The PDK used here is ASAP7 with modified .lib files: the timing, capacitance and power values were changed, while the .lef, .gds and wire RC files are unchanged. All results below are for the modified .lib, and differ from what the original PDK gives.

[config.mk]
export PLATFORM = asap7
export DESIGN_NAME = l2_port_arbiter
export DESIGN_NICKNAME = d
export VERILOG_FILES = /design/src/rtl/l2_port_arbiter_pkg.sv /design/src/rtl/l2_port_arbiter_rr.sv /design/src/rtl/l2_port_arbiter.sv
export SDC_FILE = /design/constraint.sdc
export NUM_CORES = 1
export LEC_CHECK = 0
export ABC_AREA = 1
export BUFFER_PORTS_ARGS = -buffer_cell BUFx2_ASAP7_75t_R
export CORE_ASPECT_RATIO = 0.5
export CORE_MARGIN = 1
export CORE_UTILIZATION = 52
export CORNER = TC
export DETAILED_ROUTE_END_ITERATION = 16
export GPL_TIMING_DRIVEN = 0
export PLACE_DENSITY = 0.83
export SETUP_SLACK_MARGIN = 5.0
export SLEW_MARGIN = 5
export SYNTH_ARGS = -nofsm -noshare
export SYNTH_HDL_FRONTEND = slang
export SYNTH_SLANG_ARGS = --single-unit
export TC_NLDM_LIB_FILES = /design/modified/asap7sc7p5t_AO_RVT_TT_nldm_211120.lib /design/modified/asap7sc7p5t_INVBUF_RVT_TT_nldm_220122.lib /design/modified/asap7sc7p5t_OA_RVT_TT_nldm_211120.lib /design/modified/asap7sc7p5t_SIMPLE_RVT_TT_nldm_211120.lib /design/modified/asap7sc7p5t_SEQ_RVT_TT_nldm_220123.lib
export TNS_END_PERCENT = 50
[constraint.sdc]
# times in ps, capacitances in fF
create_clock -name clk -period 190 [get_ports clk]
set_input_delay 38 -clock clk [delete_from_list [all_inputs] [get_ports clk]]
set_output_delay 38 -clock clk [all_outputs]
set_load 1 [all_outputs]
[src/rtl/l2_port_arbiter_pkg.sv]
// Shared definitions for the L1-to-L2 port arbiter: FSM states, port indices
// and default bus widths.
package l2_port_arbiter_pkg;

    localparam int DEFAULT_DATA_WIDTH = 32;
    localparam int DEFAULT_ADDR_WIDTH = 32;

    localparam int NUM_PORTS = 2;
    localparam int PORT_IC   = 0;
    localparam int PORT_DC   = 1;

    typedef enum logic [1:0] {
        ST_IDLE    = 2'd0,
        ST_WAIT    = 2'd1,
        ST_RESPOND = 2'd2
    } arb_state_t;

endpackage

[src/rtl/l2_port_arbiter_rr.sv]
// Two-way round-robin arbiter: one-hot grant while enabled, remembers the
// last winner so contention always alternates.
module rr_arbiter_2 (
    input  logic       clk,
    input  logic       rst_n,
    input  logic       en,
    input  logic [1:0] req,
    output logic [1:0] grant,
    output logic       last_grant
);

    logic last_grant_reg;

    always_comb begin
        grant = 2'b00;
        if (en) begin
            case (req)
                2'b01:   grant = 2'b01;
                2'b10:   grant = 2'b10;
                2'b11:   grant = last_grant_reg ? 2'b01 : 2'b10;
                default: grant = 2'b00;
            endcase
        end
    end

    // Reset value 1 gives port 0 the first contended grant.
    always_ff @(posedge clk or negedge rst_n) begin
        if (!rst_n) begin
            last_grant_reg <= 1'b1;
        end else if (|grant) begin
            last_grant_reg <= grant[1];
        end
    end

    assign last_grant = last_grant_reg;

endmodule

[src/rtl/l2_port_arbiter.sv]
// Shares the L2 cache's L1-side port between the instruction and data L1s,
// one outstanding transaction at a time with a WAIT timeout.
module l2_port_arbiter
    import l2_port_arbiter_pkg::*;
#(
    parameter int DATA_WIDTH     = DEFAULT_DATA_WIDTH,
    parameter int ADDR_WIDTH     = DEFAULT_ADDR_WIDTH,
    parameter int TIMEOUT_CYCLES = 255
) (
    input  logic                  clk,
    input  logic                  rst_n,
    input  logic [ADDR_WIDTH-1:0] ic_addr,
    input  logic [DATA_WIDTH-1:0] ic_data_in,
    input  logic                  ic_read,
    input  logic                  ic_write,
    output logic [DATA_WIDTH-1:0] ic_data_out,
    output logic                  ic_ready,
    output logic                  ic_hit,
    output logic                  ic_err,
    input  logic [ADDR_WIDTH-1:0] dc_addr,
    input  logic [DATA_WIDTH-1:0] dc_data_in,
    input  logic                  dc_read,
    input  logic                  dc_write,
    output logic [DATA_WIDTH-1:0] dc_data_out,
    output logic                  dc_ready,
    output logic                  dc_hit,
    output logic                  dc_err,
    output logic [ADDR_WIDTH-1:0] l2_addr,
    output logic [DATA_WIDTH-1:0] l2_data_out,
    input  logic [DATA_WIDTH-1:0] l2_data_in,
    output logic                  l2_read,
    output logic                  l2_write,
    input  logic                  l2_ready,
    input  logic                  l2_hit,
    output logic                  busy
);

    localparam int CNT_W = $clog2(TIMEOUT_CYCLES + 1);

    arb_state_t state_reg, state_next;

    logic [CNT_W-1:0]      cnt_reg;
    logic [ADDR_WIDTH-1:0] l2_addr_reg;
    logic [DATA_WIDTH-1:0] l2_data_reg;
    logic                  l2_read_reg;
    logic                  l2_write_reg;
    logic                  busy_reg;

    logic [NUM_PORTS-1:0]  req;
    logic [ADDR_WIDTH-1:0] req_addr [NUM_PORTS];
    logic [DATA_WIDTH-1:0] req_data [NUM_PORTS];
    logic                  req_wr   [NUM_PORTS];

    logic [1:0] grant;
    logic       owner;
    logic       sel;
    logic       at_limit;
    logic       finish;

    assign req[PORT_IC]      = ic_read | ic_write;
    assign req[PORT_DC]      = dc_read | dc_write;
    assign req_addr[PORT_IC] = ic_addr;
    assign req_addr[PORT_DC] = dc_addr;
    assign req_data[PORT_IC] = ic_data_in;
    assign req_data[PORT_DC] = dc_data_in;
    assign req_wr[PORT_IC]   = ic_write;
    assign req_wr[PORT_DC]   = dc_write;

    rr_arbiter_2 u_rr (
        .clk        (clk),
        .rst_n      (rst_n),
        .en         (state_reg == ST_IDLE),
        .req        (req),
        .grant      (grant),
        .last_grant (owner)
    );

    // last_grant is updated on the grant edge, so it names the owner of the
    // transaction for the whole of WAIT and RESPOND.
    assign sel      = grant[PORT_DC];
    assign at_limit = (cnt_reg == CNT_W'(TIMEOUT_CYCLES - 1));
    assign finish   = (state_reg == ST_WAIT) && (l2_ready || at_limit);

    always_ff @(posedge clk or negedge rst_n) begin
        if (!rst_n) begin
            state_reg <= ST_IDLE;
        end else begin
            state_reg <= state_next;
        end
    end

    always_comb begin
        state_next = state_reg;
        case (state_reg)
            ST_IDLE:    if (|grant) state_next = ST_WAIT;
            ST_WAIT:    if (finish) state_next = ST_RESPOND;
            ST_RESPOND: state_next = ST_IDLE;
            default:    state_next = ST_IDLE;
        endcase
    end

    always_ff @(posedge clk or negedge rst_n) begin
        if (!rst_n) begin
            cnt_reg      <= '0;
            l2_addr_reg  <= '0;
            l2_data_reg  <= '0;
            l2_read_reg  <= 1'b0;
            l2_write_reg <= 1'b0;
            busy_reg     <= 1'b0;
        end else begin
            busy_reg <= (state_next != ST_IDLE);
            if (state_reg == ST_IDLE && (|grant)) begin
                // A simultaneous read+write is issued as a write.
                l2_addr_reg  <= req_addr[sel];
                l2_data_reg  <= req_data[sel];
                l2_write_reg <= req_wr[sel];
                l2_read_reg  <= ~req_wr[sel];
                cnt_reg      <= '0;
            end else if (state_reg == ST_WAIT) begin
                if (finish) begin
                    l2_read_reg  <= 1'b0;
                    l2_write_reg <= 1'b0;
                end else begin
                    cnt_reg <= cnt_reg + 1'b1;
                end
            end
        end
    end

    generate
        for (genvar gi = 0; gi < NUM_PORTS; gi++) begin : g_port
            localparam logic PORT_ID = 1'(gi);

            logic [DATA_WIDTH-1:0] data_out_reg;
            logic                  ready_reg;
            logic                  hit_reg;
            logic                  err_reg;
            logic                  owns;

            assign owns = (owner == PORT_ID);

            always_ff @(posedge clk or negedge rst_n) begin
                if (!rst_n) begin
                    data_out_reg <= '0;
                    ready_reg    <= 1'b0;
                    hit_reg      <= 1'b0;
                    err_reg      <= 1'b0;
                end else if (state_reg == ST_WAIT && owns) begin
                    if (l2_ready) begin
                        data_out_reg <= l2_data_in;
                        hit_reg      <= l2_hit;
                        err_reg      <= 1'b0;
                        ready_reg    <= 1'b1;
                    end else if (at_limit) begin
                        hit_reg   <= 1'b0;
                        err_reg   <= 1'b1;
                        ready_reg <= 1'b1;
                    end
                end else if (state_reg == ST_RESPOND) begin
                    ready_reg <= 1'b0;
                    hit_reg   <= 1'b0;
                    err_reg   <= 1'b0;
                end
            end
        end
    endgenerate

    assign ic_data_out = g_port[PORT_IC].data_out_reg;
    assign ic_ready    = g_port[PORT_IC].ready_reg;
    assign ic_hit      = g_port[PORT_IC].hit_reg;
    assign ic_err      = g_port[PORT_IC].err_reg;
    assign dc_data_out = g_port[PORT_DC].data_out_reg;
    assign dc_ready    = g_port[PORT_DC].ready_reg;
    assign dc_hit      = g_port[PORT_DC].hit_reg;
    assign dc_err      = g_port[PORT_DC].err_reg;

    assign l2_addr     = l2_addr_reg;
    assign l2_data_out = l2_data_reg;
    assign l2_read     = l2_read_reg;
    assign l2_write    = l2_write_reg;
    assign busy        = busy_reg;

endmodule

[asap7_excerpts/config.mk]
# From asap7/config.mk (excerpt)
# A value set with ?= is a default, which the design's own settings replace.
export DONT_USE_CELLS          = *x1p*_ASAP7* *xp*_ASAP7*
export DONT_USE_CELLS          += SDF* ICG*
export IO_PLACER_H             ?= M4
export IO_PLACER_V             ?= M5
export PLACE_DENSITY ?= 0.60
export MIN_ROUTING_LAYER       ?= M2
export MIN_CLK_ROUTING_LAYER   ?= M4
export MAX_ROUTING_LAYER       ?= M7
[asap7_excerpts/tech.lef]
# From asap7/lef/asap7_tech_1x_201209.lef (excerpt)
LAYER M1
  TYPE ROUTING ;
  DIRECTION VERTICAL ;
  PITCH 0.036 ;
  WIDTH 0.018 ;
END M1
LAYER M2
  TYPE ROUTING ;
  DIRECTION HORIZONTAL ;
  WIDTH 0.018 ;
  PITCH 0.045 0.036 ;
END M2
LAYER M3
  TYPE ROUTING ;
  DIRECTION VERTICAL ;
  PITCH 0.036 ;
  WIDTH 0.018 ;
END M3
LAYER M4
  TYPE ROUTING ;
  DIRECTION HORIZONTAL ;
  PITCH 0.048 ;
  WIDTH 0.024 ;
END M4
LAYER M5
  TYPE ROUTING ;
  DIRECTION VERTICAL ;
  PITCH 0.048 ;
  WIDTH 0.024 ;
END M5
LAYER M6
  TYPE ROUTING ;
  DIRECTION HORIZONTAL ;
  PITCH 0.064 ;
  WIDTH 0.032 ;
END M6
LAYER M7
  TYPE ROUTING ;
  DIRECTION VERTICAL ;
  PITCH 0.064 ;
  WIDTH 0.032 ;
  TYPE ROUTING ;
  DIRECTION VERTICAL ;
END M7
# From asap7/lef/asap7sc7p5t_28_R_1x_220121a.lef (excerpt)
SITE asap7sc7p5t
  CLASS CORE ;
  SIZE 0.054 BY 0.270 ;
END asap7sc7p5t
[asap7_excerpts/setRC.tcl]
# From asap7/setRC.tcl (excerpt)
# Resistance in kohm and capacitance in fF, per um of wire. Final timing uses extracted values instead.
set_layer_rc -layer M2 -resistance 4.62311E-02 -capacitance 1.84542E-01
set_layer_rc -layer M3 -resistance 3.63251E-02 -capacitance 1.53955E-01
set_layer_rc -layer M4 -resistance 2.03083E-02 -capacitance 1.89434E-01
set_layer_rc -layer M5 -resistance 1.93005E-02 -capacitance 1.71593E-01
set_layer_rc -layer M6 -resistance 1.18619E-02 -capacitance 1.76146E-01
set_layer_rc -layer M7 -resistance 1.25311E-02 -capacitance 1.47030E-01
set_wire_rc -signal -resistance 3.23151E-02 -capacitance 1.73323E-01
set_wire_rc -clock -resistance 5.13971E-02 -capacitance 1.44549E-01
[asap7_excerpts/modified/cells.lib]
/* modified .lib: these are not the original PDK's values */
/* An excerpt, not the whole library; the values are the modified ones that the flow read. It holds,
   for a selection of cell families, the type with the most total area after synthesis of the first
   run. It also covers part of the worst setup path after layout of the first run. Some of that
   path's arcs have their delay table, with only the index points near the path's slews and loads.
   Where several tables fit an arc's edges, the slowest sets its delay; tables that set no delay on
   this path are left out. Further tables are examples, with their first few index points only.
   Units and nominal conditions, the same in each file, are given once. Everything else is left out.
   */
/* /design/modified/asap7sc7p5t_AO_RVT_TT_nldm_211120.lib (modified) */
library (asap7sc7p5t_AO_RVT_TT_nldm_211120) {
  delay_model : table_lookup;
  capacitive_load_unit (1,ff);
  leakage_power_unit : "1pW";
  time_unit : "1ps";
  voltage_unit : "1V";
  nom_voltage : 0.7;
  lu_table_template (delay_template_7x7_x1) {
    variable_1 : input_net_transition;
    variable_2 : total_output_net_capacitance;
  }
  cell (AO21x1_ASAP7_75t_R) {
    area : 0.08748;
    leakage_power () {
      value : 61.8798;
    }
    pin (Y) {
      direction : output;
      function : "(A1 * A2) + (B)";
      timing () {
        related_pin : "A1";
        timing_sense : positive_unate;
        timing_type : combinational;
        cell_rise (delay_template_7x7_x1) {
          index_1 ("5, 10");
          index_2 ("0.72, 1.44");
          values ( \
            "19.5211, 23.3525", \
            "20.8182, 24.6478" \
          );
        }
      }
    }
    pin (A1) {
      direction : input;
      capacitance : 0.556025;
    }
    pin (A2) {
      direction : input;
      capacitance : 0.57002;
    }
    pin (B) {
      direction : input;
      capacitance : 0.570737;
    }
  }
}
/* /design/modified/asap7sc7p5t_INVBUF_RVT_TT_nldm_220122.lib (modified) */
library (asap7sc7p5t_INVBUF_RVT_TT_nldm_211120) {
  lu_table_template (delay_template_7x7_x1) {
    variable_1 : input_net_transition;
    variable_2 : total_output_net_capacitance;
  }
  cell (BUFx2_ASAP7_75t_R) {
    area : 0.0729;
    leakage_power () {
      value : 98.2267;
    }
    pin (Y) {
      direction : output;
      function : "A";
      timing () {
        related_pin : "A";
        timing_sense : positive_unate;
        timing_type : combinational;
        cell_rise (delay_template_7x7_x1) {
          index_1 ("10, 20");
          index_2 ("5.76, 11.52, 23.04");
          values ( \
            "22.7047, 31.9107, 50.1746", \
            "25.2281, 34.4319, 52.7335" \
          );
        }
      }
    }
    pin (A) {
      direction : input;
      capacitance : 0.448794;
    }
  }
  cell (INVx1_ASAP7_75t_R) {
    area : 0.04374;
    leakage_power () {
      value : 32.7416;
    }
    pin (Y) {
      direction : output;
      function : "!A";
    }
    pin (A) {
      direction : input;
      capacitance : 0.582732;
    }
  }
  cell (INVx2_ASAP7_75t_R) {
    area : 0.05832;
    pin (Y) {
      direction : output;
      function : "!A";
      timing () {
        related_pin : "A";
        timing_sense : negative_unate;
        timing_type : combinational;
        cell_fall (delay_template_7x7_x1) {
          index_1 ("5, 10");
          index_2 ("1.44, 2.88, 5.76");
          values ( \
            "5.78162, 8.20283, 12.9784", \
            "7.38283, 9.93776, 14.6543" \
          );
        }
      }
    }
    pin (A) {
      direction : input;
      capacitance : 1.12124;
    }
  }
}
/* /design/modified/asap7sc7p5t_OA_RVT_TT_nldm_211120.lib (modified) */
library (asap7sc7p5t_OA_RVT_TT_nldm_211120) {
  lu_table_template (delay_template_7x7_x1) {
    variable_1 : input_net_transition;
    variable_2 : total_output_net_capacitance;
  }
  power_lut_template (power_template_7x7_x1) {
    variable_1 : input_transition_time;
    variable_2 : total_output_net_capacitance;
  }
  cell (OAI21x1_ASAP7_75t_R) {
    area : 0.11664;
    leakage_power () {
      value : 85.4519;
    }
    pin (Y) {
      direction : output;
      function : "(!A1 * !A2) + (!B)";
      internal_power () {
        related_pin : "B";
        when : "(!A1 * A2)";
        rise_power (power_template_7x7_x1) {
          index_1 ("5, 10");
          index_2 ("0.72, 1.44");
          values ( \
            "0.353617, 0.357415", \
            "0.343316, 0.350195" \
          );
        }
      }
    }
    pin (A1) {
      direction : input;
      capacitance : 0.812052;
    }
    pin (A2) {
      direction : input;
      capacitance : 0.695323;
    }
    pin (B) {
      direction : input;
      capacitance : 0.913004;
    }
  }
  cell (OAI22x1_ASAP7_75t_R) {
    area : 0.1458;
    pin (Y) {
      direction : output;
      function : "(!A1 * !A2) + (!B1 * !B2)";
      timing () {
        related_pin : "A1";
        timing_sense : negative_unate;
        timing_type : combinational;
        when : "(!A2 * B1 * !B2)";
        cell_rise (delay_template_7x7_x1) {
          index_1 ("10, 20");
          index_2 ("0.72, 1.44, 2.88");
          values ( \
            "9.60277, 12.0631, 16.8919", \
            "11.4977, 14.1828, 19.0385" \
          );
        }
      }
    }
    pin (A1) {
      direction : input;
      capacitance : 0.781297;
    }
    pin (A2) {
      direction : input;
      capacitance : 0.881986;
    }
    pin (B1) {
      direction : input;
      capacitance : 0.714486;
    }
    pin (B2) {
      direction : input;
      capacitance : 0.818907;
    }
  }
}
/* /design/modified/asap7sc7p5t_SIMPLE_RVT_TT_nldm_211120.lib (modified) */
library (asap7sc7p5t_SIMPLE_RVT_TT_nldm_211120) {
  lu_table_template (delay_template_7x7_x1) {
    variable_1 : input_net_transition;
    variable_2 : total_output_net_capacitance;
  }
  power_lut_template (power_template_7x7_x1) {
    variable_1 : input_transition_time;
    variable_2 : total_output_net_capacitance;
  }
  cell (AND2x4_ASAP7_75t_R) {
    area : 0.1458;
    pin (Y) {
      direction : output;
      function : "(A * B)";
      timing () {
        related_pin : "A";
        timing_sense : positive_unate;
        timing_type : combinational;
        cell_rise (delay_template_7x7_x1) {
          index_1 ("20, 40, 80");
          index_2 ("2.88, 5.76");
          values ( \
            "16.0031, 18.5492", \
            "18.6538, 21.28", \
            "22.4821, 25.1455" \
          );
        }
      }
    }
    pin (A) {
      direction : input;
      capacitance : 0.695518;
    }
    pin (B) {
      direction : input;
      capacitance : 0.670764;
    }
  }
  cell (AND3x1_ASAP7_75t_R) {
    area : 0.08748;
    leakage_power () {
      value : 69.5244;
    }
    pin (Y) {
      direction : output;
      function : "(A * B * C)";
    }
    pin (A) {
      direction : input;
      capacitance : 0.401033;
    }
    pin (B) {
      direction : input;
      capacitance : 0.37605;
    }
    pin (C) {
      direction : input;
      capacitance : 0.375557;
    }
  }
  cell (NAND2x1_ASAP7_75t_R) {
    area : 0.08748;
    leakage_power () {
      value : 67.5143;
    }
    pin (Y) {
      direction : output;
      function : "(!A) + (!B)";
      timing () {
        related_pin : "A";
        timing_sense : negative_unate;
        timing_type : combinational;
        cell_rise (delay_template_7x7_x1) {
          index_1 ("5, 10, 20");
          index_2 ("0.72, 1.44, 2.88");
          values ( \
            "11.4148, 14.6754, 21.0351", \
            "13.3018, 16.6694, 23.0078", \
            "17.3258, 20.63, 27.0469" \
          );
        }
      }
    }
    pin (A) {
      direction : input;
      capacitance : 0.673324;
    }
    pin (B) {
      direction : input;
      capacitance : 0.673425;
    }
  }
  cell (NOR2x1_ASAP7_75t_R) {
    area : 0.08748;
    leakage_power () {
      value : 41.0314;
    }
    pin (Y) {
      direction : output;
      function : "(!A * !B)";
      internal_power () {
        related_pin : "B";
        rise_power (power_template_7x7_x1) {
          index_1 ("5, 10, 20");
          index_2 ("0.72, 1.44");
          values ( \
            "0.285101, 0.290689", \
            "0.276062, 0.28466", \
            "0.269856, 0.274438" \
          );
        }
      }
    }
    pin (A) {
      direction : input;
      capacitance : 0.951292;
    }
    pin (B) {
      direction : input;
      capacitance : 0.966321;
    }
  }
  cell (NOR2x2_ASAP7_75t_R) {
    area : 0.1458;
    pin (Y) {
      direction : output;
      function : "(!A * !B)";
      timing () {
        related_pin : "A";
        timing_sense : negative_unate;
        timing_type : combinational;
        cell_rise (delay_template_7x7_x1) {
          index_1 ("5, 10, 20");
          index_2 ("2.88, 5.76");
          values ( \
            "8.25125, 12.0616", \
            "9.2736, 13.103", \
            "11.0944, 14.9527" \
          );
        }
      }
    }
    pin (A) {
      direction : input;
      capacitance : 1.83425;
    }
    pin (B) {
      direction : input;
      capacitance : 1.94829;
    }
  }
  cell (TIEHIx1_ASAP7_75t_R) {
    area : 0.04374;
    leakage_power () {
      value : 0.350733;
    }
    pin (H) {
      direction : output;
      function : "1";
    }
  }
  cell (XOR2x2_ASAP7_75t_R) {
    area : 0.16038;
    leakage_power () {
      value : 98.1109;
    }
    pin (Y) {
      direction : output;
      function : "(A * !B) + (!A * B)";
      timing () {
        related_pin : "A";
        timing_sense : positive_unate;
        timing_type : combinational;
        when : "!B";
        cell_rise (delay_template_7x7_x1) {
          index_1 ("5, 10, 20");
          index_2 ("1.44, 2.88, 5.76");
          values ( \
            "14.3343, 16.7654, 20.9318", \
            "15.085, 17.5144, 21.6807", \
            "16.4769, 18.8949, 23.0467" \
          );
        }
      }
    }
    pin (A) {
      direction : input;
      capacitance : 0.90242;
    }
    pin (B) {
      direction : input;
      capacitance : 0.95259;
    }
  }
}
/* /design/modified/asap7sc7p5t_SEQ_RVT_TT_nldm_220123.lib (modified) */
library (asap7sc7p5t_SEQ_RVT_TT_nldm_220123) {
  lu_table_template (delay_template_7x7) {
    variable_1 : input_net_transition;
    variable_2 : total_output_net_capacitance;
  }
  power_lut_template (passive_power_template_7x1) {
    variable_1 : input_transition_time;
  }
  cell (DFFASRHQNx1_ASAP7_75t_R) {
    area : 0.37908;
    leakage_power () {
      value : 124.079;
    }
    pin (QN) {
      direction : output;
      function : "IQN";
      timing () {
        related_pin : "CLK";
        timing_sense : non_unate;
        timing_type : rising_edge;
        cell_rise (delay_template_7x7) {
          index_1 ("5, 10, 20");
          index_2 ("0.72, 1.44, 2.88");
          values ( \
            "33.3359, 36.7072, 42.251", \
            "34.457, 37.8271, 43.3748", \
            "36.638, 40.0194, 45.561" \
          );
        }
      }
    }
    pin (CLK) {
      direction : input;
      capacitance : 0.449012;
      internal_power () {
        when : "(!D * !RESETN * !SETN * !QN)";
        rise_power (passive_power_template_7x1) {
          index_1 ("5, 10");
          values ( \
            "0.368479, 0.364469" \
          );
        }
      }
    }
    pin (D) {
      direction : input;
      capacitance : 0.544829;
    }
    pin (RESETN) {
      direction : input;
      capacitance : 0.717596;
    }
    pin (SETN) {
      direction : input;
      capacitance : 1.04707;
    }
    ff (IQN,IQNN) {
      clear : "!SETN";
      clocked_on : "CLK";
      next_state : "!D";
      preset : "!RESETN";
    }
  }
}
# results with the modified .lib
**Yosys cells after proc, flatten, opt, wreduce, memory -nomap -nowiden**

Cells that the tools add are included.

- $add $sub $neg: 1
- Order comparisons: 1
- Equality and inequality tests: 9
- Mux-type cells: 34
- Bitwise logic cells: 5
- Reduce and logical (&&, ||, !) cells: 18

Operators by type and width:

| operator | number |
|---|---|
| 32-bit 2-to-1 mux | 6 |
| 8-bit 2-to-1 mux | 3 |
| 1-bit 2-to-1 mux | 19 |
| 2-bit AND reduction | 6 |
| 2-bit nonzero test | 5 |
| 8-bit by 1-bit adder with 8-bit output (second input constant) | 1 |
| 8-bit == test (second input constant) | 1 |
| 2-bit 2-to-1 mux | 4 |
| 2-bit == test (second input constant) | 3 |
| 3-bit != test (second input constant) | 2 |
| 2-bit one-hot mux with 3 select lines | 1 |
| 2-bit by 1-bit == test with 1-bit output (second input constant) | 2 |
| 1-bit logical AND | 4 |
| 2-bit one-hot mux with 2 select lines | 1 |
| 2-bit >= comparator (second input constant) | 1 |
| 2-bit zero test | 1 |
| 2-bit by 1-bit != test with 1-bit output (second input constant) | 1 |
| 1-bit inverter | 2 |
| 1-bit inverter with 2-bit output | 1 |
| 1-bit OR | 2 |
| 2-bit OR reduction | 1 |
| 1-bit logical OR | 1 |

- Flip-flop bits (word level): 148
- Input bits: 168
- Output and inout bits: 137
- Logic and storage cells: 84

**Longest topological paths before layout**

Gate-level depths: netlist of the first run.

- Depth after elaboration: 10
- Gate-level depth with buffers: 8
- Mapped depth without buffers: 8

**By module**

A second synthesis of the first run with hierarchy kept.

- Cells, all modules: 832
- Area total of the unflattened synthesis: 112.222 µm²

Modules (own cells, without submodules):

| module | times used | cells each | area each (µm²) | sequential area each (µm²) |
|---|---|---|---|---|
| l2_port_arbiter | 1 | 819 | 110.895 | 55.725 |
| rr_arbiter_2 | 1 | 13 | 1.327 | 0.379 |

**Worst setup path after synthesis of the first run**

No wires, ideal clock.

- Kind: flip-flop to flip-flop
- From: reg state_reg[1]
- To: reg l2_addr_reg[27], in the netlist l2_addr[27]
- Setup time: 17.1 ps
- Arrival: 154.7 ps
- Required time: 172.9 ps
- Slack: 18.2 ps
- Cell stages (with the launch flop): 9
- Buffers on the path: 2
- Clock period less this slack: 171.8 ps
- Cells stage by stage: DFFASRHQNx1 > AND2x4 > OAI21x1 > NOR2x1 > INVx1 > BUFx3 > BUFx2 > NOR2x1 > OAI22x1

- Word-level cells in the longest chain between the ends: 6
- Elaborated cells between the ends (all ways): 8
- Classes of those cells: mux: 4; bitwise: 1; reduce/logical: 3

Ends and longest elaborated chain:

| element | RTL line | source |
|---|---|---|
| start: declaration | l2_port_arbiter.sv:40 | `arb_state_t state_reg, state_next;` |
| start signal: assignment | l2_port_arbiter.sv:88 | `state_reg <= state_next;` |
| 2-bit zero test (*) | l2_port_arbiter.sv:72, l2_port_arbiter.sv:112 |  |
| 2-bit 2-to-1 mux | l2_port_arbiter_rr.sv:16 | `if (en) begin` |
| 1-bit inverter with 2-bit output (not written as such) | l2_port_arbiter.sv:114 | `l2_addr_reg <= req_addr[sel];` |
| 32-bit 2-to-1 mux (not written as such) (3 in a row) | l2_port_arbiter.sv:114 |  |
| end signal: assignment | l2_port_arbiter.sv:114 |  |
| end: declaration | l2_port_arbiter.sv:43 | `logic [ADDR_WIDTH-1:0] l2_addr_reg;` |

Mark *: on every way between the ends. The rest lies on a longest branch, timed or not. The select of a mux whose other input is x is not followed.
A chain may end at the register's enable or synchronous reset.

**Worst setup path in the final report of the first run**

Ends and elaborated chain as after synthesis.

**Use of the excerpt's cells after synthesis of the first run**

Cells by type:

| cell type | number | area (µm²) |
|---|---|---|
| DFFASRHQNx1 | 148 | 56.104 |
| OAI21x1 | 88 | 10.264 |
| NOR2x1 | 116 | 10.148 |
| OAI22x1 | 68 | 9.914 |
| INVx1 | 152 | 6.648 |
| AO21x1 | 65 | 5.686 |
| AND3x1 | 38 | 3.324 |
| BUFx2 | 37 | 2.697 |
| NAND2x1 | 9 | 0.787 |
| XOR2x2 | 3 | 0.481 |
| NOR2x2 | 3 | 0.437 |
| INVx2 | 5 | 0.292 |
| AND2x4 | 1 | 0.146 |
| TIEHIx1 | 1 | 0.044 |
| types not in the excerpt (12) | 23 | 2.552 |
| total | 757 | 109.525 |

**Worst setup path after layout of the first run, arc by arc**

Loads are pin plus wire capacitance. Wire resistance can move a delay away from a plain table lookup.

- Kind: flip-flop to flip-flop
- Launch clock arrival: 61.2 ps

Arc by arc:

| cell type | pins | transitions | input wire delay (ps) | input slew (ps) | fanout | load (fF) | cell delay (ps) | output arrival (ps) |
|---|---|---|---|---|---|---|---|---|
| DFFASRHQNx1 | CLK -> QN | rise -> rise | 0.0 | 11.1 | 4 | 2.54 | 42.2 | 103.4 |
| AND2x4 | A -> Y | rise -> rise | 0.2 | 23.9 | 2 | 2.95 | 16.4 | 119.9 |
| INVx2 | A -> Y | rise -> fall | 0.6 | 9.0 | 1 | 2.16 | 8.2 | 128.7 |
| NOR2x2 | A -> Y | fall -> rise | 0.3 | 9.9 | 5 | 5.34 | 12.2 | 141.2 |
| BUFx2 | A -> Y | rise -> rise | 0.6 | 19.3 | 10 | 8.30 | 27.7 | 169.6 |
| BUFx3 | A -> Y | rise -> rise | 3.1 | 35.7 | 10 | 11.75 | 29.6 | 202.3 |
| OAI21x1 | B -> Y | rise -> fall | 3.9 | 35.5 | 1 | 1.10 | 14.0 | 220.2 |
| OAI22x1 | A1 -> Y | fall -> rise | 0.2 | 15.1 | 1 | 0.77 | 10.7 | 231.1 |

- Arrival: 231.2 ps
- Required time: 238.8 ps
- Slack: 7.6 ps

# results with the modified .lib
==> results of run 1 <==
[worst max-delay path, stage by stage, from the launching register on]
cell and delay [ps]:
DFFASRHQNx1 42, AND2x4 16, INVx2 8, NOR2x2 12
BUFx2 28, BUFx3 30, OAI21x1 14, OAI22x1 11
[Yosys cell counts (5+ instances only)]
library cell | number | area [um^2]
BUFx2 | 37 | 2.70
INVx1 | 152 | 6.65
OAI22x1 | 68 | 9.91
AND2x2 | 6 | 0.525
AND3x1 | 38 | 3.32
DFFASRHQNx1 | 148 | 56.1
NOR2x1 | 116 | 10.1
AO21x1 | 65 | 5.69
BUFx3 | 5 | 0.437
INVx2 | 5 | 0.292
NAND2x1 | 9 | 0.787
OAI21x1 | 88 | 10.3
[path summary, 6_finish.rpt]
check	start	endpoint	slack, ps	depth (start not counted)
setup / recovery	state_reg[1]	l2_addr[27]	8	7
hold / removal	rst_n	l2_addr[28]	-0.7	2
setup reg to reg	state_reg[1]	l2_addr[27]	8	7
hold reg to reg	dc_hit	dc_hit	35	1
max in group asynchronous	rst_n	u_rr.last_grant	56	4
min in group clk	dc_data_in[11]	l2_data_out[11]	3	4
[layout make-up]
class	count	area (um^2)
Sequential cell	148	56.1
Tie cell	148	6.47
Inverter	159	7.10
Clock buffer	19	3.60
Buffer	45	4.01
Tap cell	74	2.16
Timing Repair Buffer	484	35.9
Fill cell	883	45.2
Clock inverter	12	1.18
Multi-Input combinational cell	404	42.7
[per-stage QoR]
stage	worst slack, ps	hold WS [ps]
floorplan	18.2	20.7
global placement	-131	35.4
detailed placement	-9.24	35.8
CTS	1.98	0.0324
global route	1.30	-0.381
finish	7.64	-0.710
[routing by layer]
metal  wire (um)  up-vias
M1             -     3561
M2           951     5104
M3          1510      864
M4           411      245
M5           219        0
M6             0        0
M7             0        -
[power breakdown]
group	internal (mW)	total, mW	switching [mW]
clock network	0.637	1.00	0.363
logic	1.66	2.98	1.32
registers	2.12	2.40	0.276
total	4.42	6.38	1.96
[logic make-up after synthesis]
group                  count (synthesis)  synth area share [%]
AND/OR/NAND/NOR                      177                  14.6
other                                  1                0.0399
buffers and inverters                204                  9.74
XOR/XNOR                               4                 0.586
AO/OA/AOI/OAI                        223                  23.8
flip-flops                           148                  51.2
[what timing repair did]
action                                 4_1_cts  5_1_grt
pin swaps                                    0        1
endpoints found under the hold margin       87       45
hold buffers                               130       45
resized for setup                            3       19
setup buffers                                0        4
setup endpoints to repair                   40       53
cloned                                       0        0
==> impl_metrics.toml, run 1 <==
[run_status]
status = "complete, but fails checks"
violations = "negative hold slack"

[critical_path]
critPathKind = "register to register"
worstPathArrival_ps = 231
worstPathRequired_ps = 239
setup.worst_path.end_class = "register"
critPathMaxFanout = 10
critPathLaunchType = "register"

[clocking]
htreeDepth = 4
clk_pin_slew_worst_paths_ps = 12
numCtsBuffers = 17
clockBufferDepth = 2
clockRootBuffer = "BUFx4"
cts_tree = "done"
clk_latency_ps = 63
cts.sinks = 148

[global_routing]
m3_usage_pct = 26.4
busiest_layer = "M2"
grt_use_m4_pct = 5.75
overflow = 0
use_m2_pct = 27.5
groute.usage.overall_pct = 13.3
grt_pass1_vias = 9451
grt_max_degree = 65
grt_pass1_wl_um = 4680

[placed_design]
dpl.cell_count = 1283
dpl-instance-area_um2 = 141
hpwl_um = 2150
io_buffer_count = 303
gp_congestion = 0.571

[cells_and_area]
layout_commonest_cell = "BUFx2"
post-route-cell-area_um2 = 159
utilization_pct = 77.9
finalNonFillerCells = 1493
nNetsFinal = 1575
antenna_cells = 0
area_delta_synth_final_pct = 45.4
drive_gt1_share_pct = 41.2
final_cell_mix = "BUFx2, INVx1, DFFASRHQNx1, TIEHIx1, NOR2x1"

[timing]
period_minus_slack_ps = 182
post-route-period-util_pct = 96.0
setup_violations = 0
relSlewSlack_pct = 56.9
finClkSkew_ps = 4.74
fmax_mhz = 5480
finalHoldViolCount = 1
worstMarginPinSlew_ps = 138
setup_tns_ps = 0
slew_violations = 0
rsz0062_at_grt = "true"
hold_ws_ps = -0.710

[yosys]
yosys_warnings = 1
synth_cell_types = 26
syn_avg_cell_area_um2 = 0.145
synth_area_um2 = 110
yosysSeqAreaShare_pct = 51.2
synthCells = 757
async_flop_share_pct = 100
synth_flop_cell = "DFFASRHQNx1"
synth.ff_latch_count = 148

[power_and_ir_drop]
total_power_mw = 6.38
p_leak_nw = 65.9
powerDensity_nw_per_um2 = 40000
ir_drop_mv = 18.2

[die]
die_y_um = 12.3
rows = 37
die_area_um2 = 276
io_pins = 305
core_um2 = 204
start_util_pct = 53.6
die_w_um = 22.5

[drt]
drt_iter0_drc = 244
viasPerCell = 6.55
drc_errors = 0
wire_per_inst_um = 2.07
firstDrtPassIters = 4
ant_nets = 0
vias = 9774
drt_wl_total_um = 3090

[job]
cap_viol_max_count = 0

[min_path]
min-delay-path-class = "primary input to asynchronous set/reset pin"
No activity file was read; power rests on OpenSTA's default activity.
==> inputs of run 2 (changes only) <==
--- a/config.mk
+++ b/config.mk
@@ -12,12 +12,13 @@
 export CORE_UTILIZATION = 52
 export CORNER = TC
 export DETAILED_ROUTE_END_ITERATION = 16
-export GPL_TIMING_DRIVEN = 0
-export PLACE_DENSITY = 0.83
+export PLACE_DENSITY = 0.82
 export SETUP_SLACK_MARGIN = 5.0
 export SLEW_MARGIN = 5
 export SYNTH_ARGS = -nofsm -noshare
 export SYNTH_HDL_FRONTEND = slang
+export SYNTH_HIERARCHICAL = 1
+export SYNTH_MINIMUM_KEEP_SIZE = 0
 export SYNTH_SLANG_ARGS = --single-unit
 export TC_NLDM_LIB_FILES = /design/modified/asap7sc7p5t_AO_RVT_TT_nldm_211120.lib /design/modified/asap7sc7p5t_INVBUF_RVT_TT_nldm_220122.lib /design/modified/asap7sc7p5t_OA_RVT_TT_nldm_211120.lib /design/modified/asap7sc7p5t_SIMPLE_RVT_TT_nldm_211120.lib /design/modified/asap7sc7p5t_SEQ_RVT_TT_nldm_220123.lib
 export TNS_END_PERCENT = 50
==> constraint.sdc (replaced) <==
# times in ps, capacitances in fF
create_clock -name clk -period 170 [get_ports clk]
set_input_delay 34 -clock clk [delete_from_list [all_inputs] [get_ports clk]]
set_output_delay 34 -clock clk [all_outputs]
set_load 1 [all_outputs]
# results with the modified .lib
==> impl_metrics.toml, run 2 <==
[run_status]
status = "complete, but fails checks"
violations = "negative setup slack"

[power_and_ir_drop]
powerDensity_nw_per_um2 = 52300
p_leak_nw = 76.0
p_int_mw = 6.11
ir_drop_mv = 21.2
p_comb_share_pct = 55.0
power.share.clock_pct = 13.5
power.switching_mw = 2.32
p_seq_share_pct = 31.5
swShare_pct = 27.5

[placed_design]
dpl_worst_slack_ps = -52.2
gp_congestion = 0.559
hpwl_um = 2000
io_buffer_count = 304
dpl-instance-area_um2 = 143

[yosys]
yosysSeqAreaShare_pct = 50.0
yosys_warnings = 33
synth_area_um2 = 112
async_flop_share_pct = 100
synthCells = 832
synth_top_cell_by_area = "DFFASRHQNx1"
syn_avg_cell_area_um2 = 0.135
ys_top_cells_by_area = "DFFASRHQNx1, AO21x1, NOR2x1, INVx1, AND2x2"
synth_top_area_share_pct = 50.0
synth_cell_types = 26
synth_most_common_cell = "AO21x1"
synth_common_cells = "AO21x1, INVx1, DFFASRHQNx1"
synth.ff_latch_count = 148
synth_flop_cell = "DFFASRHQNx1"

[cells_and_area]
drive_gt1_share_pct = 43.8
final_cell_mix = "BUFx2, AO21x1, DFFASRHQNx1, TIEHIx1, INVx1"
layout_commonest_cell = "BUFx2"
nNetsFinal = 1558
post-route-cell-area_um2 = 161
antenna_cells = 0
fillerInstances = 1034
area_delta_synth_final_pct = 43.5

[timing]
relSlewSlack_pct = 80.6
setup_tns_ps = -1724
setup_violations = 109
hold_ws_ps = 7.07
rsz0062_at_grt = "true"
period_minus_slack_ps = 198
setup_ws_ps = -27.7
worstMarginPinSlew_ps = 62.2
slew_violations = 0
post-route-period-util_pct = 116
finalHoldViolCount = 0
finClkSkew_ps = 4.69
fmax_mhz = 5060

[die]
rows = 38
die_y_um = 12.4
core_um2 = 213
io_pins = 305
die_area_um2 = 282
start_util_pct = 52.7
die_w_um = 22.8

[clocking]
clk_pin_slew_worst_paths_ps = 14
numCtsBuffers = 17
cts_tree = "done"
clockRootBuffer = "BUFx4"
clockBufferDepth = 2
htreeDepth = 4
clk_latency_ps = 63
cts.sinks = 148

[drt]
drt_iter0_drc = 243
ant_nets = 0
drt_wl_total_um = 2850
viasPerCell = 6.28
firstDrtPassIters = 4
drc_errors = 0
wire_per_inst_um = 1.92
vias = 9289

[critical_path]
critPathLaunchType = "register"
reg2reg_setup_slack_ps = -28
r2r-start = "state_reg[0]"
critPathMaxFanout = 32
crit_chain = "AND2x4 -> NAND2x2 -> NOR2x2 -> INVx3 -> BUFx12f -> BUFx6f -> AO21x1 -> AO21x1"
r2r_end = "l2_data_out[16]"
path_buf_inv = 3
critPathKind = "register to register"
worstPathRequired_ps = 218
crit_path_frequent_cell = "AO21x1"
setup.worst_path.end_class = "register"
critPathMaxStageDelay_ps = 40
reg2reg_depth = 8
startpoint = "state_reg[0]"
cpLargestDelayFamily = "buffers and inverters"
worstPathArrival_ps = 245
cp_slowest_cell = "DFFASRHQNx1"

[global_routing]
grt_pass1_wl_um = 4330
grt_max_degree = 34
grt_pass1_vias = 9139
overflow = 0
groute.usage.overall_pct = 12.0

[min_path]
min_from = "l2_ready"
hold_path_end = "ic_ready"
hold_depth = 3
min-delay-path-class = "primary input to register"

[job]
cap_viol_max_count = 0
[run 2: changes by cell type after synthesis, sizes merged, moves of 2 or more]
cell / before / now
OAI22: 68 / 4
NOR2: 119 / 129
INV: 159 / 161
BUF: 45 / 48
OAI21: 88 / 20
AO21: 65 / 193
AND2: 7 / 70
[run 2: layout make-up]
cell class                 instances  area (um^2)  area share, %
timing repair buffer             439         38.4           23.9
inverter                         161         7.46           4.63
clock buffer                      18         3.48           2.16
clock inverter                    14         1.66           1.03
multi-input combinational        475         45.2           28.1
tie                              148         6.47           4.02
sequential                       148         56.1           34.8
tap                               76         2.22           1.38
[run 2: metal layers]
| layer | vias up | routed length [um] | share of wire (%) | track usage [%] |
|---|---|---|---|---|
| M1 | 3530 | - | - | - |
| M2 | 4760 | 887 | 31 | 25.0 |
| M3 | 785 | 1400 | 49 | 24.6 |
| M4 | 214 | 374 | 13 | 4.81 |
| M5 | 0 | 186 | 6.5 | 4.68 |
| M6 | 0 | 0 | 0 | 0 |
| M7 | - | 0 | 0 | 0 |
[run 2: power by group through the flow]
stage	Clock, mW	Combinational (mW)	Sequential, mW
final	1.14	4.64	2.65
after global routing	1.18	4.82	2.68
after CTS	1.15	4.10	2.66
after detailed placement	0	3.68	2.68
after global placement	0	3.62	2.68
after floorplan	0	2.80	2.65
[run 2: how the worst max path moves through the flow]
stage | to | slack, ps | cells past startpoint
final | l2_data_out[16] | -28 | 8
after global routing | l2_data_out[16] | -29 | 8
after CTS | l2_addr[6] | -22 | 7
after detailed placement | l2_read | -52 | 11
after global placement | l2_read | -47 | 13
after floorplan | l2_addr[17] | -27 | 11
[run 2: cells by family (layout without fill, tap and decap cells)]
family / Yosys count / after routing / share of synthesized area (%)
and+or+nand+nor: 252 / 254 / 20.1
AOI/OAI and AO/OA: 217 / 217 / 18.0
other: 2 / 148 / 0.0780
xor gates and xnor gates: 4 / 4 / 0.572
buffers and inverters: 209 / 632 / 11.2
DFF: 148 / 148 / 50.0
[run 2: through the flow]
stage	utilization, %	power [mW]	cells
3_3_place_gp	67.1	6.30	1354
5_1_grt	75.7	8.67	1479
2_1_floorplan	-	5.45	978
4_1_cts	72.7	7.91	1437
6_report	75.7	8.43	1479
3_5_place_dp	67.1	6.35	1354
[run 2: tightest hold or removal path: cells and delay by family]
family / cells / cell delay (ps)
AND/OR/NAND/NOR: 1 / 16
buffers and inverters: 1 / 18
AO/OA/AOI/OAI: 1 / 10
[run 2: what timing repair did]
action                     CTS  global route
gates cloned                 9             7
setup endpoints to repair  213           278
pin swaps                    5            17
setup buffers                6            36
resized for setup           76            89
hold buffers                37             0
hold endpoints to repair    51             0
